--- config.mk ---
export PLATFORM = ihp-sg13g2
export DESIGN_NAME = basketball_hoop_fx
export DESIGN_NICKNAME = d
export VERILOG_FILES = /design/src/rtl/basketball_hoop_fx.sv
export SDC_FILE = /design/constraint.sdc
export NUM_CORES = 1
export LEC_CHECK = 0
export BUFFER_PORTS_ARGS = -buffer_cell sg13g2_buf_2
export CAP_MARGIN = 10
export CORE_MARGIN = 20
export CORE_UTILIZATION = 49
export CTS_BUF_LIST = sg13g2_buf_8
export DETAILED_ROUTE_END_ITERATION = 16
export PLACE_DENSITY_LB_ADDON = 0.05
export SYNTH_ARGS = -nofsm -noshare
export SYNTH_HDL_FRONTEND = slang
export SYNTH_SLANG_ARGS = --single-unit
--- constraint.sdc ---
create_clock -name clk -period 1.5 [get_ports clk]
set_clock_uncertainty 0.15 [all_clocks]
set_input_delay 0.225 -clock clk [delete_from_list [all_inputs] [get_ports clk]]
set_output_delay 0.225 -clock clk [all_outputs]
set_load 0.01 [all_outputs]
--- src/rtl/basketball_hoop_fx.sv ---
// Hoop sprite (pole, backboard, rim, net) for the VGA pixel pipeline.
// A score pulse starts a timed FLASH: rim blinks, net ripples, score counts.
module basketball_hoop_fx #(
    parameter int POLE_X_L     = 630,
    parameter int POLE_X_R     = 635,
    parameter int POLE_Y_T     = 120,
    parameter int POLE_Y_B     = 479,
    parameter int BOARD_X_L    = 630,
    parameter int BOARD_X_R    = 633,
    parameter int BOARD_Y_T    = 110,
    parameter int BOARD_Y_B    = 160,
    parameter int RIM_X_L      = 610,
    parameter int RIM_X_R      = 630,
    parameter int RIM_Y_T      = 155,
    parameter int RIM_Y_B      = 159,
    parameter int NET_H        = 12,
    parameter int NET_INSET    = 2,
    parameter int FLASH_FRAMES = 30,
    parameter int BLINK_FRAMES = 4,
    parameter int SCORE_W      = 8
) (
    input  logic               clk,
    input  logic               reset_n,
    input  logic               video_on,
    input  logic [9:0]         pixel_x,
    input  logic [9:0]         pixel_y,
    input  logic               frame_tick,
    input  logic               score_pulse,
    output logic [11:0]        object_rgb,
    output logic               object_on,
    output logic               flash_active,
    output logic [SCORE_W-1:0] score_count
);

    localparam int FW = $clog2(FLASH_FRAMES) + 1;
    localparam int BW = $clog2(BLINK_FRAMES) + 1;

    localparam logic [9:0] P_XL = 10'(POLE_X_L);
    localparam logic [9:0] P_XR = 10'(POLE_X_R);
    localparam logic [9:0] P_YT = 10'(POLE_Y_T);
    localparam logic [9:0] P_YB = 10'(POLE_Y_B);
    localparam logic [9:0] B_XL = 10'(BOARD_X_L);
    localparam logic [9:0] B_XR = 10'(BOARD_X_R);
    localparam logic [9:0] B_YT = 10'(BOARD_Y_T);
    localparam logic [9:0] B_YB = 10'(BOARD_Y_B);
    localparam logic [9:0] R_XL = 10'(RIM_X_L);
    localparam logic [9:0] R_XR = 10'(RIM_X_R);
    localparam logic [9:0] R_YT = 10'(RIM_Y_T);
    localparam logic [9:0] R_YB = 10'(RIM_Y_B);
    localparam logic [9:0] N_XL = 10'(RIM_X_L + NET_INSET);
    localparam logic [9:0] N_XR = 10'(RIM_X_R - NET_INSET);
    localparam logic [9:0] N_YT = 10'(RIM_Y_B + 1);
    localparam logic [9:0] N_YB = 10'(RIM_Y_B + NET_H);

    localparam logic [11:0] C_RED    = 12'hF00;
    localparam logic [11:0] C_YELLOW = 12'hFF0;
    localparam logic [11:0] C_WHITE  = 12'hFFF;
    localparam logic [11:0] C_GRAY   = 12'h555;

    typedef enum logic {
        IDLE,
        FLASH
    } state_t;

    state_t             state_q, state_d;
    logic [FW-1:0]      frame_cnt_q, frame_cnt_d;
    logic [BW-1:0]      blink_cnt_q, blink_cnt_d;
    logic               blink_on_q, blink_on_d;
    logic [1:0]         net_phase_q, net_phase_d;
    logic [SCORE_W-1:0] score_q, score_d;
    logic [11:0]        rgb_q, rgb_d;
    logic               on_q, on_d;
    logic               flash_q;

    logic       rim_hit, net_hit, board_hit, pole_hit;
    logic [9:0] ripple;

    always_comb begin
        state_d     = state_q;
        frame_cnt_d = frame_cnt_q;
        blink_cnt_d = blink_cnt_q;
        blink_on_d  = blink_on_q;
        net_phase_d = net_phase_q;
        score_d     = score_q;
        if (score_pulse) begin
            state_d     = FLASH;
            frame_cnt_d = '0;
            blink_cnt_d = '0;
            blink_on_d  = 1'b1;
            net_phase_d = '0;
            if (score_q != '1) begin
                score_d = score_q + 1'b1;
            end
        end else if (state_q == FLASH && frame_tick) begin
            frame_cnt_d = frame_cnt_q + 1'b1;
            net_phase_d = net_phase_q + 1'b1;
            if (blink_cnt_q == BW'(BLINK_FRAMES - 1)) begin
                blink_cnt_d = '0;
                blink_on_d  = ~blink_on_q;
            end else begin
                blink_cnt_d = blink_cnt_q + 1'b1;
            end
            // Last frame of the effect: fall back to a clean IDLE
            if (frame_cnt_q == FW'(FLASH_FRAMES - 1)) begin
                state_d     = IDLE;
                frame_cnt_d = '0;
                blink_cnt_d = '0;
                blink_on_d  = 1'b0;
                net_phase_d = '0;
            end
        end
    end

    assign ripple = pixel_x - R_XL + pixel_y + {8'd0, net_phase_q};

    assign rim_hit = pixel_x >= R_XL && pixel_x <= R_XR &&
                     pixel_y >= R_YT && pixel_y <= R_YB;
    assign net_hit = pixel_x >= N_XL && pixel_x <= N_XR &&
                     pixel_y >= N_YT && pixel_y <= N_YB &&
                     ripple[1:0] == 2'b00;
    assign board_hit = pixel_x >= B_XL && pixel_x <= B_XR &&
                       pixel_y >= B_YT && pixel_y <= B_YB;
    assign pole_hit = pixel_x >= P_XL && pixel_x <= P_XR &&
                      pixel_y >= P_YT && pixel_y <= P_YB;

    always_comb begin
        rgb_d = '0;
        on_d  = 1'b0;
        if (video_on) begin
            if (rim_hit) begin
                on_d  = 1'b1;
                rgb_d = (state_q == FLASH && blink_on_q) ? C_YELLOW : C_RED;
            end else if (net_hit) begin
                on_d  = 1'b1;
                rgb_d = C_WHITE;
            end else if (board_hit) begin
                on_d  = 1'b1;
                rgb_d = C_WHITE;
            end else if (pole_hit) begin
                on_d  = 1'b1;
                rgb_d = C_GRAY;
            end
        end
    end

    always_ff @(posedge clk or negedge reset_n) begin
        if (!reset_n) begin
            state_q     <= IDLE;
            frame_cnt_q <= '0;
            blink_cnt_q <= '0;
            blink_on_q  <= 1'b0;
            net_phase_q <= '0;
            score_q     <= '0;
            rgb_q       <= '0;
            on_q        <= 1'b0;
            flash_q     <= 1'b0;
        end else begin
            state_q     <= state_d;
            frame_cnt_q <= frame_cnt_d;
            blink_cnt_q <= blink_cnt_d;
            blink_on_q  <= blink_on_d;
            net_phase_q <= net_phase_d;
            score_q     <= score_d;
            rgb_q       <= rgb_d;
            on_q        <= on_d;
            flash_q     <= (state_d == FLASH);
        end
    end

    assign object_rgb   = rgb_q;
    assign object_on    = on_q;
    assign flash_active = flash_q;
    assign score_count  = score_q;

endmodule

==> results of run 1 <==
logic make-up after synthesis:
logic type	after synthesis	share of synthesized area, %
AO/OA/AOI/OAI	40	13.89
XOR/XNOR	11	5.767
AND/OR/NAND/NOR	84	27.26
buffers and inverters	17	3.997
flip-flops	27	47.77
multiplexers	2	1.311
metal layers:
metal | global-route usage, % | up-vias | part of all wire [%]
Metal3 | 8.878 | 22 | 45
Metal5 | 0 | - | 0
Metal1 | - | 758 | -
Metal4 | 0 | 0 | 1.7
Metal2 | 14.20 | 577 | 53
how the worst min path moves through the flow:
stage,end,slack (ns),depth (start not counted)
global route,object_rgb[2],0.11,3
CTS,object_rgb[2],0.10,3
global placement,blink_cnt_q[2],0.13,2
finish,object_rgb[2],0.11,3
detailed placement,blink_cnt_q[2],0.13,2
floorplan,blink_cnt_q[2],0.11,2
area by class of cell:
cell class,instances,area [µm²],share of cell area (%)
clock buffer,5,117.9,3.533
clock inverter,1,5.443,0.1630
inverter,7,38.10,1.141
multi-input combinational,137,1335,40.00
sequential,27,1323,39.62
timing repair buffer,60,518.9,15.54
report_power, final:
part	switching (µW)	total [µW]	internal [µW]
clock	159	407	248
sequential	63.0	1170	1100
combinational	126	262	136
critical path: stages:
cell,delay (ns)
buf_2,0.06
nand4_1,0.17
nor3_2,0.15
nand3b_1,0.11
a221oi_1,0.20
a221oi_1,0.14
mux2_1,0.16
nor2_2,0.04
metrics by stage:
stage	utilization, %	hold slack [ns]	cell area, µm²	total power, µW	worst slack [ns]
5_1_grt	62.08	0.1125	3339	1907	0.01577
3_5_place_dp	59.78	0.1347	3215	1439	-0.01790
2_1_floorplan	-	0.1149	2769	1304	0.09239
3_3_place_gp	59.78	0.1251	3215	1430	0.04706
6_report	62.08	0.1084	3339	1834	0.1230
4_1_cts	62.08	0.1031	3339	1852	0.1220
registers in the layout, indices dropped and copies added (netlist names):
| name | count |
|---|---|
| net_phase_q | 2 |
| blink_cnt_q | 3 |
| score_count | 8 |
| object_rgb | 6 |
| flash_active | 1 |
| frame_cnt_q | 6 |
| blink_on_q | 1 |
cells in the final DEF (no fill, tap or decap):
cell type / Yosys / final
o21ai_1: 24 / 24
nand4_1: 4 / 4
a21oi_1: 11 / 11
mux2_1: 2 / 2
nor3_2: 1 / 1
a22oi_1: 1 / 1
nor4_1: 3 / 3
nor3_1: 6 / 6
nor2_1: 17 / 17
dfrbpq_1: 27 / 27
xnor2_1: 7 / 7
and3_2: 2 / 2
a221oi_1: 3 / 3
or4_1: 1 / 1
buf_1: 10 / 14
nor2_2: 1 / 1
and3_1: 1 / 1
nand3b_1: 5 / 5
or2_1: 4 / 4
nand3_1: 6 / 6
or3_1: 1 / 1
nand2_1: 20 / 20
xor2_1: 4 / 4
a21o_1: 1 / 1
nand2b_1: 9 / 9
nor2b_1: 3 / 3
buf_8: 0 / 5
buf_2: 0 / 46
inv_1: 7 / 8
==> metrics.md, run 1 <==
| Metric | Value |
|---|---|
| WS Path Type | `in -> reg` |
| Max rail drop VDD | `between 0.004 and 0.005 V` |
| TritonCTS clock tree | `done` |
| #FFs+latches synth | `27` |
| Fillers | `between 200 and 300` |
| Die width | `around 120 µm` |
| Final Hold Fails | `0` |
| Worst hold start | `video_on` |
| Rows | `19` |
| Worst reg-to-reg setup slack | `approximately 0.16 ns` |
| RR Endpoint | `object_rgb[6]` |
| CTS Hold Bufs | `0` |
| Via density per instance | `5.726` |
| Synth warn | `1` |
| # setup viols final | `0` |
| Drt total wl | `5.040 mm` |
| Chip height | `between 100 and 150 µm` |
| Tot GR Track Use | `under 10%` |
| Vias in the first global route | `about 1,400` |
| H-tree depth | `2` |
| DR pass1 iterations | `4` |
| DRT Metal2 WL | `2.664 mm` |
| Final Cycle Share | `around nine tenths` |
| Max Root-Sink Buffers | `2` |
| Worst reg2reg path startpoint | `net_phase_q[1]` |
| Top cells by area, synth | `dfrbpq_1 (48%), o21ai_1 (7.9%), nand2_1 (5.2%)` |
| CP required | `between 1 and 1.5 ns` |
| Top cell type's share of synthesized area | `47.77%` |
| Largest net degree at the start of global routing | `9` |
| Ant. Diodes | `0` |
| Maximum fanout along the worst path | `4` |
| Drt initial violations | `37` |
| R2R depth | `7` |
| Pwr/cell area | `approximately 550 nW/µm²` |
| Post-Synthesis Net Count | `206` |
| DRC viols | `0` |
| Non-Filler Instances | `between 200 and 250` |
| Vias | `1,357` |
| Synth-to-Final Area Change | `20.58%` |
| Pins Over Slew Limit | `0` |
| Most frequent cells after synthesis | `dfrbpq_1 (27), o21ai_1 (24), nand2_1 (20), nor2_1 (17), a21oi_1 (11)` |
| Initial Util | `about half` |
| FMAX | `approximately 730 MHz` |
| Worst Setup EP | `object_rgb[6]` |
| CTS buffer count | `5` |
| Full die area | `approximately 13,000 µm²` |
| Syn Area/Cell | `roughly 15 µm²` |
| Worst min path class | `in -> reg` |
| Root Buffer | `buf_8` |
| First-pass GRT wire length | `~8 mm` |
| Worst-skew pair later-pin latency | `between 0.1 and 0.15 ns` |
| Area leader, netlist | `dfrbpq_1` |
| Yosys cell types | `27` |
| Count leader, synth | `dfrbpq_1` |
| Setup bufs post-CTS | `0` |
| Port bufs | `46` |
| Cells after Synth | `181` |
| Core Area | `between 5000 and 6000 µm²` |
| RSZ-0062 raised after global routing | `no` |
| # Taps | `0` |
| Outcome | `complete, no violations` |
| Rel. slew slack | `89.71%` |
| Inst Count DP | `roughly 230` |
| I/O pin total | `between 40 and 50` |
| Share of cells above drive strength 1 | `between 20% and 30%` |
| Initial antenna violation count | `0` |
| HPWL after detailed placement | `~4.2 mm` |
| Worst-Margin Slew | `0.2581 ns` |
| Sequential fraction of the synthesis area | `around 48%` |
| MaxCap Viol Count | `0` |
| GPL Wtd Cong | `between 0.4 and 0.5` |
| Min Clock Period, post-route | `roughly 1.4 ns` |
| Clk sinks | `27` |
| Clock slew seen by the registers of the worst setup and hold paths | `0.03 ns` |
| Crit. End Element | `flop` |
| Metal3 wire length | `between 2 and 2.5 mm` |
| Max-fanout violation count | `0` |
| Setup TNS | `0 ns` |
| Main synth FF type | `dfrbpq_1` |
| Congestion Overflow GR | `0` |
| Crit start category | `input pin` |
| Post-CTS resize count | `0` |
| Number of nets in the layout | `about 260` |
| Mapped Area | `roughly 2800 µm²` |
| Critical path arrival | `around 1.3 ns` |
| Wirelength per Cell | `between 20 and 25 µm` |
| Antenna-violating nets left | `0` |
| Crit path from | `pixel_x[6]` |
| DR WL Metal4 | `~84 µm` |
| LEAKAGE | `approximately 0.15 µW` |
Power figures use the tool's default switching activity.
==> run 2: changes to the inputs <==
--- a/config.mk
+++ b/config.mk
@@ -11,7 +11,7 @@
 export CORE_UTILIZATION = 49
 export CTS_BUF_LIST = sg13g2_buf_8
 export DETAILED_ROUTE_END_ITERATION = 16
-export PLACE_DENSITY_LB_ADDON = 0.05
+export PLACE_DENSITY = 0.89
 export SYNTH_ARGS = -nofsm -noshare
 export SYNTH_HDL_FRONTEND = slang
 export SYNTH_SLANG_ARGS = --single-unit
==> run 2 against run 1 <==
- total power barely moved
- clock power fell by 1%
- routed wire length up 2.2%
- sequential share of layout area about the same
- clock-buffer cell count unchanged
==> metrics.md, run 2 (synthesized netlist as in run 1, its figures left out) <==
| Metric | Value |
|---|---|
| Number of nets in the layout | `approximately 260` |
| Initial Util | `between 50% and 60%` |
| Tot GR Track Use | `5.521%` |
| MaxCap Viol Count | `0` |
| R2R depth | `7` |
| Max rail drop VDD | `between 0.002 and 0.003 V` |
| Fillers | `around 290` |
| Min Clock Period, post-route | `roughly 1.4 ns` |
| Worst reg2reg path startpoint | `net_phase_q[1]` |
| Crit. End Element | `flop` |
| # Taps | `0` |
| GRT busiest layer | `Metal2` |
| Crit path from | `pixel_x[6]` |
| Clk sinks | `27` |
| Max Root-Sink Buffers | `2` |
| Critical path arrival | `1.27 ns` |
| Rows | `19` |
| Pins Over Slew Limit | `0` |
| Rel. slew slack | `about nine tenths` |
| Pwr/cell area | `approximately 550 nW/µm²` |
| RR Endpoint | `object_rgb[6]` |
| Synth-to-Final Area Change | `20.64%` |
| Full die area | `roughly 13,000 µm²` |
| Drt initial violations | `60` |
| Ant. Diodes | `0` |
| HPWL after detailed placement | `4.212 mm` |
| Worst-skew pair later-pin latency | `around 0.14 ns` |
| WS Path Type | `in -> reg` |
| Setup bufs post-CTS | `0` |
| GR Util Metal3 | `7.413%` |
| Vias | `~1,400` |
| GPL Wtd Cong | `0.4531` |
| Share of cells above drive strength 1 | `between 20% and 30%` |
| CP max stage cell | `a221oi_1` |
| CP required | `1.37 ns` |
| CP Cell Sequence | `buf_2, nand4_1, nor3_2, nand3b_1, a221oi_1, a221oi_1, mux2_1, nor2_2` |
| RSZ-0062 raised after global routing | `no` |
| Stages on worst setup path | `8` |
| Congestion Overflow GR | `0` |
| Final Hold Fails | `0` |
| Root Buffer | `buf_8` |
| Worst reg-to-reg setup slack | `0.14 ns` |
| DRC viols | `0` |
| Worst-Margin Slew | `about 0.28 ns` |
| Metal4 GRT Util | `less than 1%` |
| LEAKAGE | `between 0.1 and 0.15 µW` |
| Initial antenna violation count | `0` |
| First-pass GRT wire length | `roughly 8 mm` |
| DR pass1 iterations | `4` |
| H-tree depth | `2` |
| TritonCTS clock tree | `done` |
| Fin util | `between 60% and 70%` |
| Port bufs | `46` |
| Die width | `~120 µm` |
| CTS buffer count | `5` |
| Max-fanout violation count | `0` |
| Final Hold Slack | `approximately 0.11 ns` |
| CP dominant cell by count | `a221oi_1` |
| Vias in the first global route | `about 1,400` |
| Most frequent cells in the layout | `buf_2 (47), dfrbpq_1 (27), o21ai_1 (24)` |
| Worst min path class | `in -> reg` |
| Largest net degree at the start of global routing | `9` |
| Outcome | `complete, no violations` |
| Chip height | `around 120 µm` |
| Worst Setup EP | `object_rgb[6]` |
| Clock slew seen by the registers of the worst setup and hold paths | `0.03 ns` |
| CTS Hold Bufs | `0` |
| Crit path buffers/inverters | `1` |
| FMAX | `717.2 MHz` |
| Metal2 GRT Util | `15.57%` |
| Crit-path max cell delay | `0.20 ns` |
| Max reg flops | `8` |
| Crit start category | `input pin` |
| CP delay by family, top | `simple AND/OR/NAND/NOR gates` |
| Maximum fanout along the worst path | `4` |
| I/O pin total | `between 40 and 50` |
| Antenna-violating nets left | `0` |
| Core Area | `~5400 µm²` |
| # setup viols final | `0` |
| Drt total wl | `between 5 and 6 mm` |
| Final Cycle Share | `92.95%` |
| Wirelength per Cell | `21.73 µm` |
| Commonest non-fill, non-tap cell in the layout | `buf_2` |
| Via density per instance | `a little under 6` |
## run 2: cell count changes in the layout (fill, tap and decap cells not counted)
| cell | delta |
|---|---|
| buf_2 | +1 |
| buf_1 | -1 |
## run 2: layout make-up
class | count | area, µm² | share of cell area (%)
multi-input combinational | 137 | 1335 | 39.98
sequential | 27 | 1323 | 39.60
timing repair buffer | 60 | 520.7 | 15.59
clock buffer | 5 | 117.9 | 3.531
inverter | 7 | 38.10 | 1.141
clock inverter | 1 | 5.443 | 0.1630
## run 2: how the worst min path moves through the flow
stage	from	to	slack, ns	depth (start not counted)
2_1_floorplan	blink_cnt_q[2]	blink_cnt_q[2]	0.11	2
3_3_place_gp	blink_cnt_q[2]	blink_cnt_q[2]	0.13	2
3_5_place_dp	blink_cnt_q[2]	blink_cnt_q[2]	0.13	2
4_1_cts	video_on	object_rgb[3]	0.10	3
5_1_grt	video_on	object_rgb[3]	0.10	3
6_report	video_on	object_rgb[3]	0.11	3
## run 2: report_power, final
group	internal (µW)	switching [µW]	total (µW)
combinational	136	127	263
clock	248	155	403
sequential	1100	65.8	1170
total	1490	348	1830
## run 2: metrics by stage
step	setup TNS [ns]	area [µm²]	power [µW]	instances	worst slack (ns)
floorplan	0	2769	1304	181	0.09239
finish	0	3340	1835	237	0.1057
global route	0	3340	1906	237	0.005670
CTS	0	3340	1851	237	0.1133
detailed placement	-0.05316	3217	1445	231	-0.02730
global placement	0	3217	1430	231	0.04276
## run 2: per-layer routing
| layer | wire, µm | vias up |
|---|---|---|
| Metal5 | 0 | - |
| Metal4 | 116 | 0 |
| Metal3 | 1923 | 32 |
| Metal2 | 3110 | 589 |
| Metal1 | - | 757 |
## run 2: worst min-delay path: stages
cell,delay [ns]
buf_2,0.06
nand2_1,0.04
nor2_1,0.03
## run 2: what timing repair did
action,4_1_cts,5_1_grt
hold endpoints to repair,0,0
endpoints found under the setup margin,0,1
resized for setup,0,0
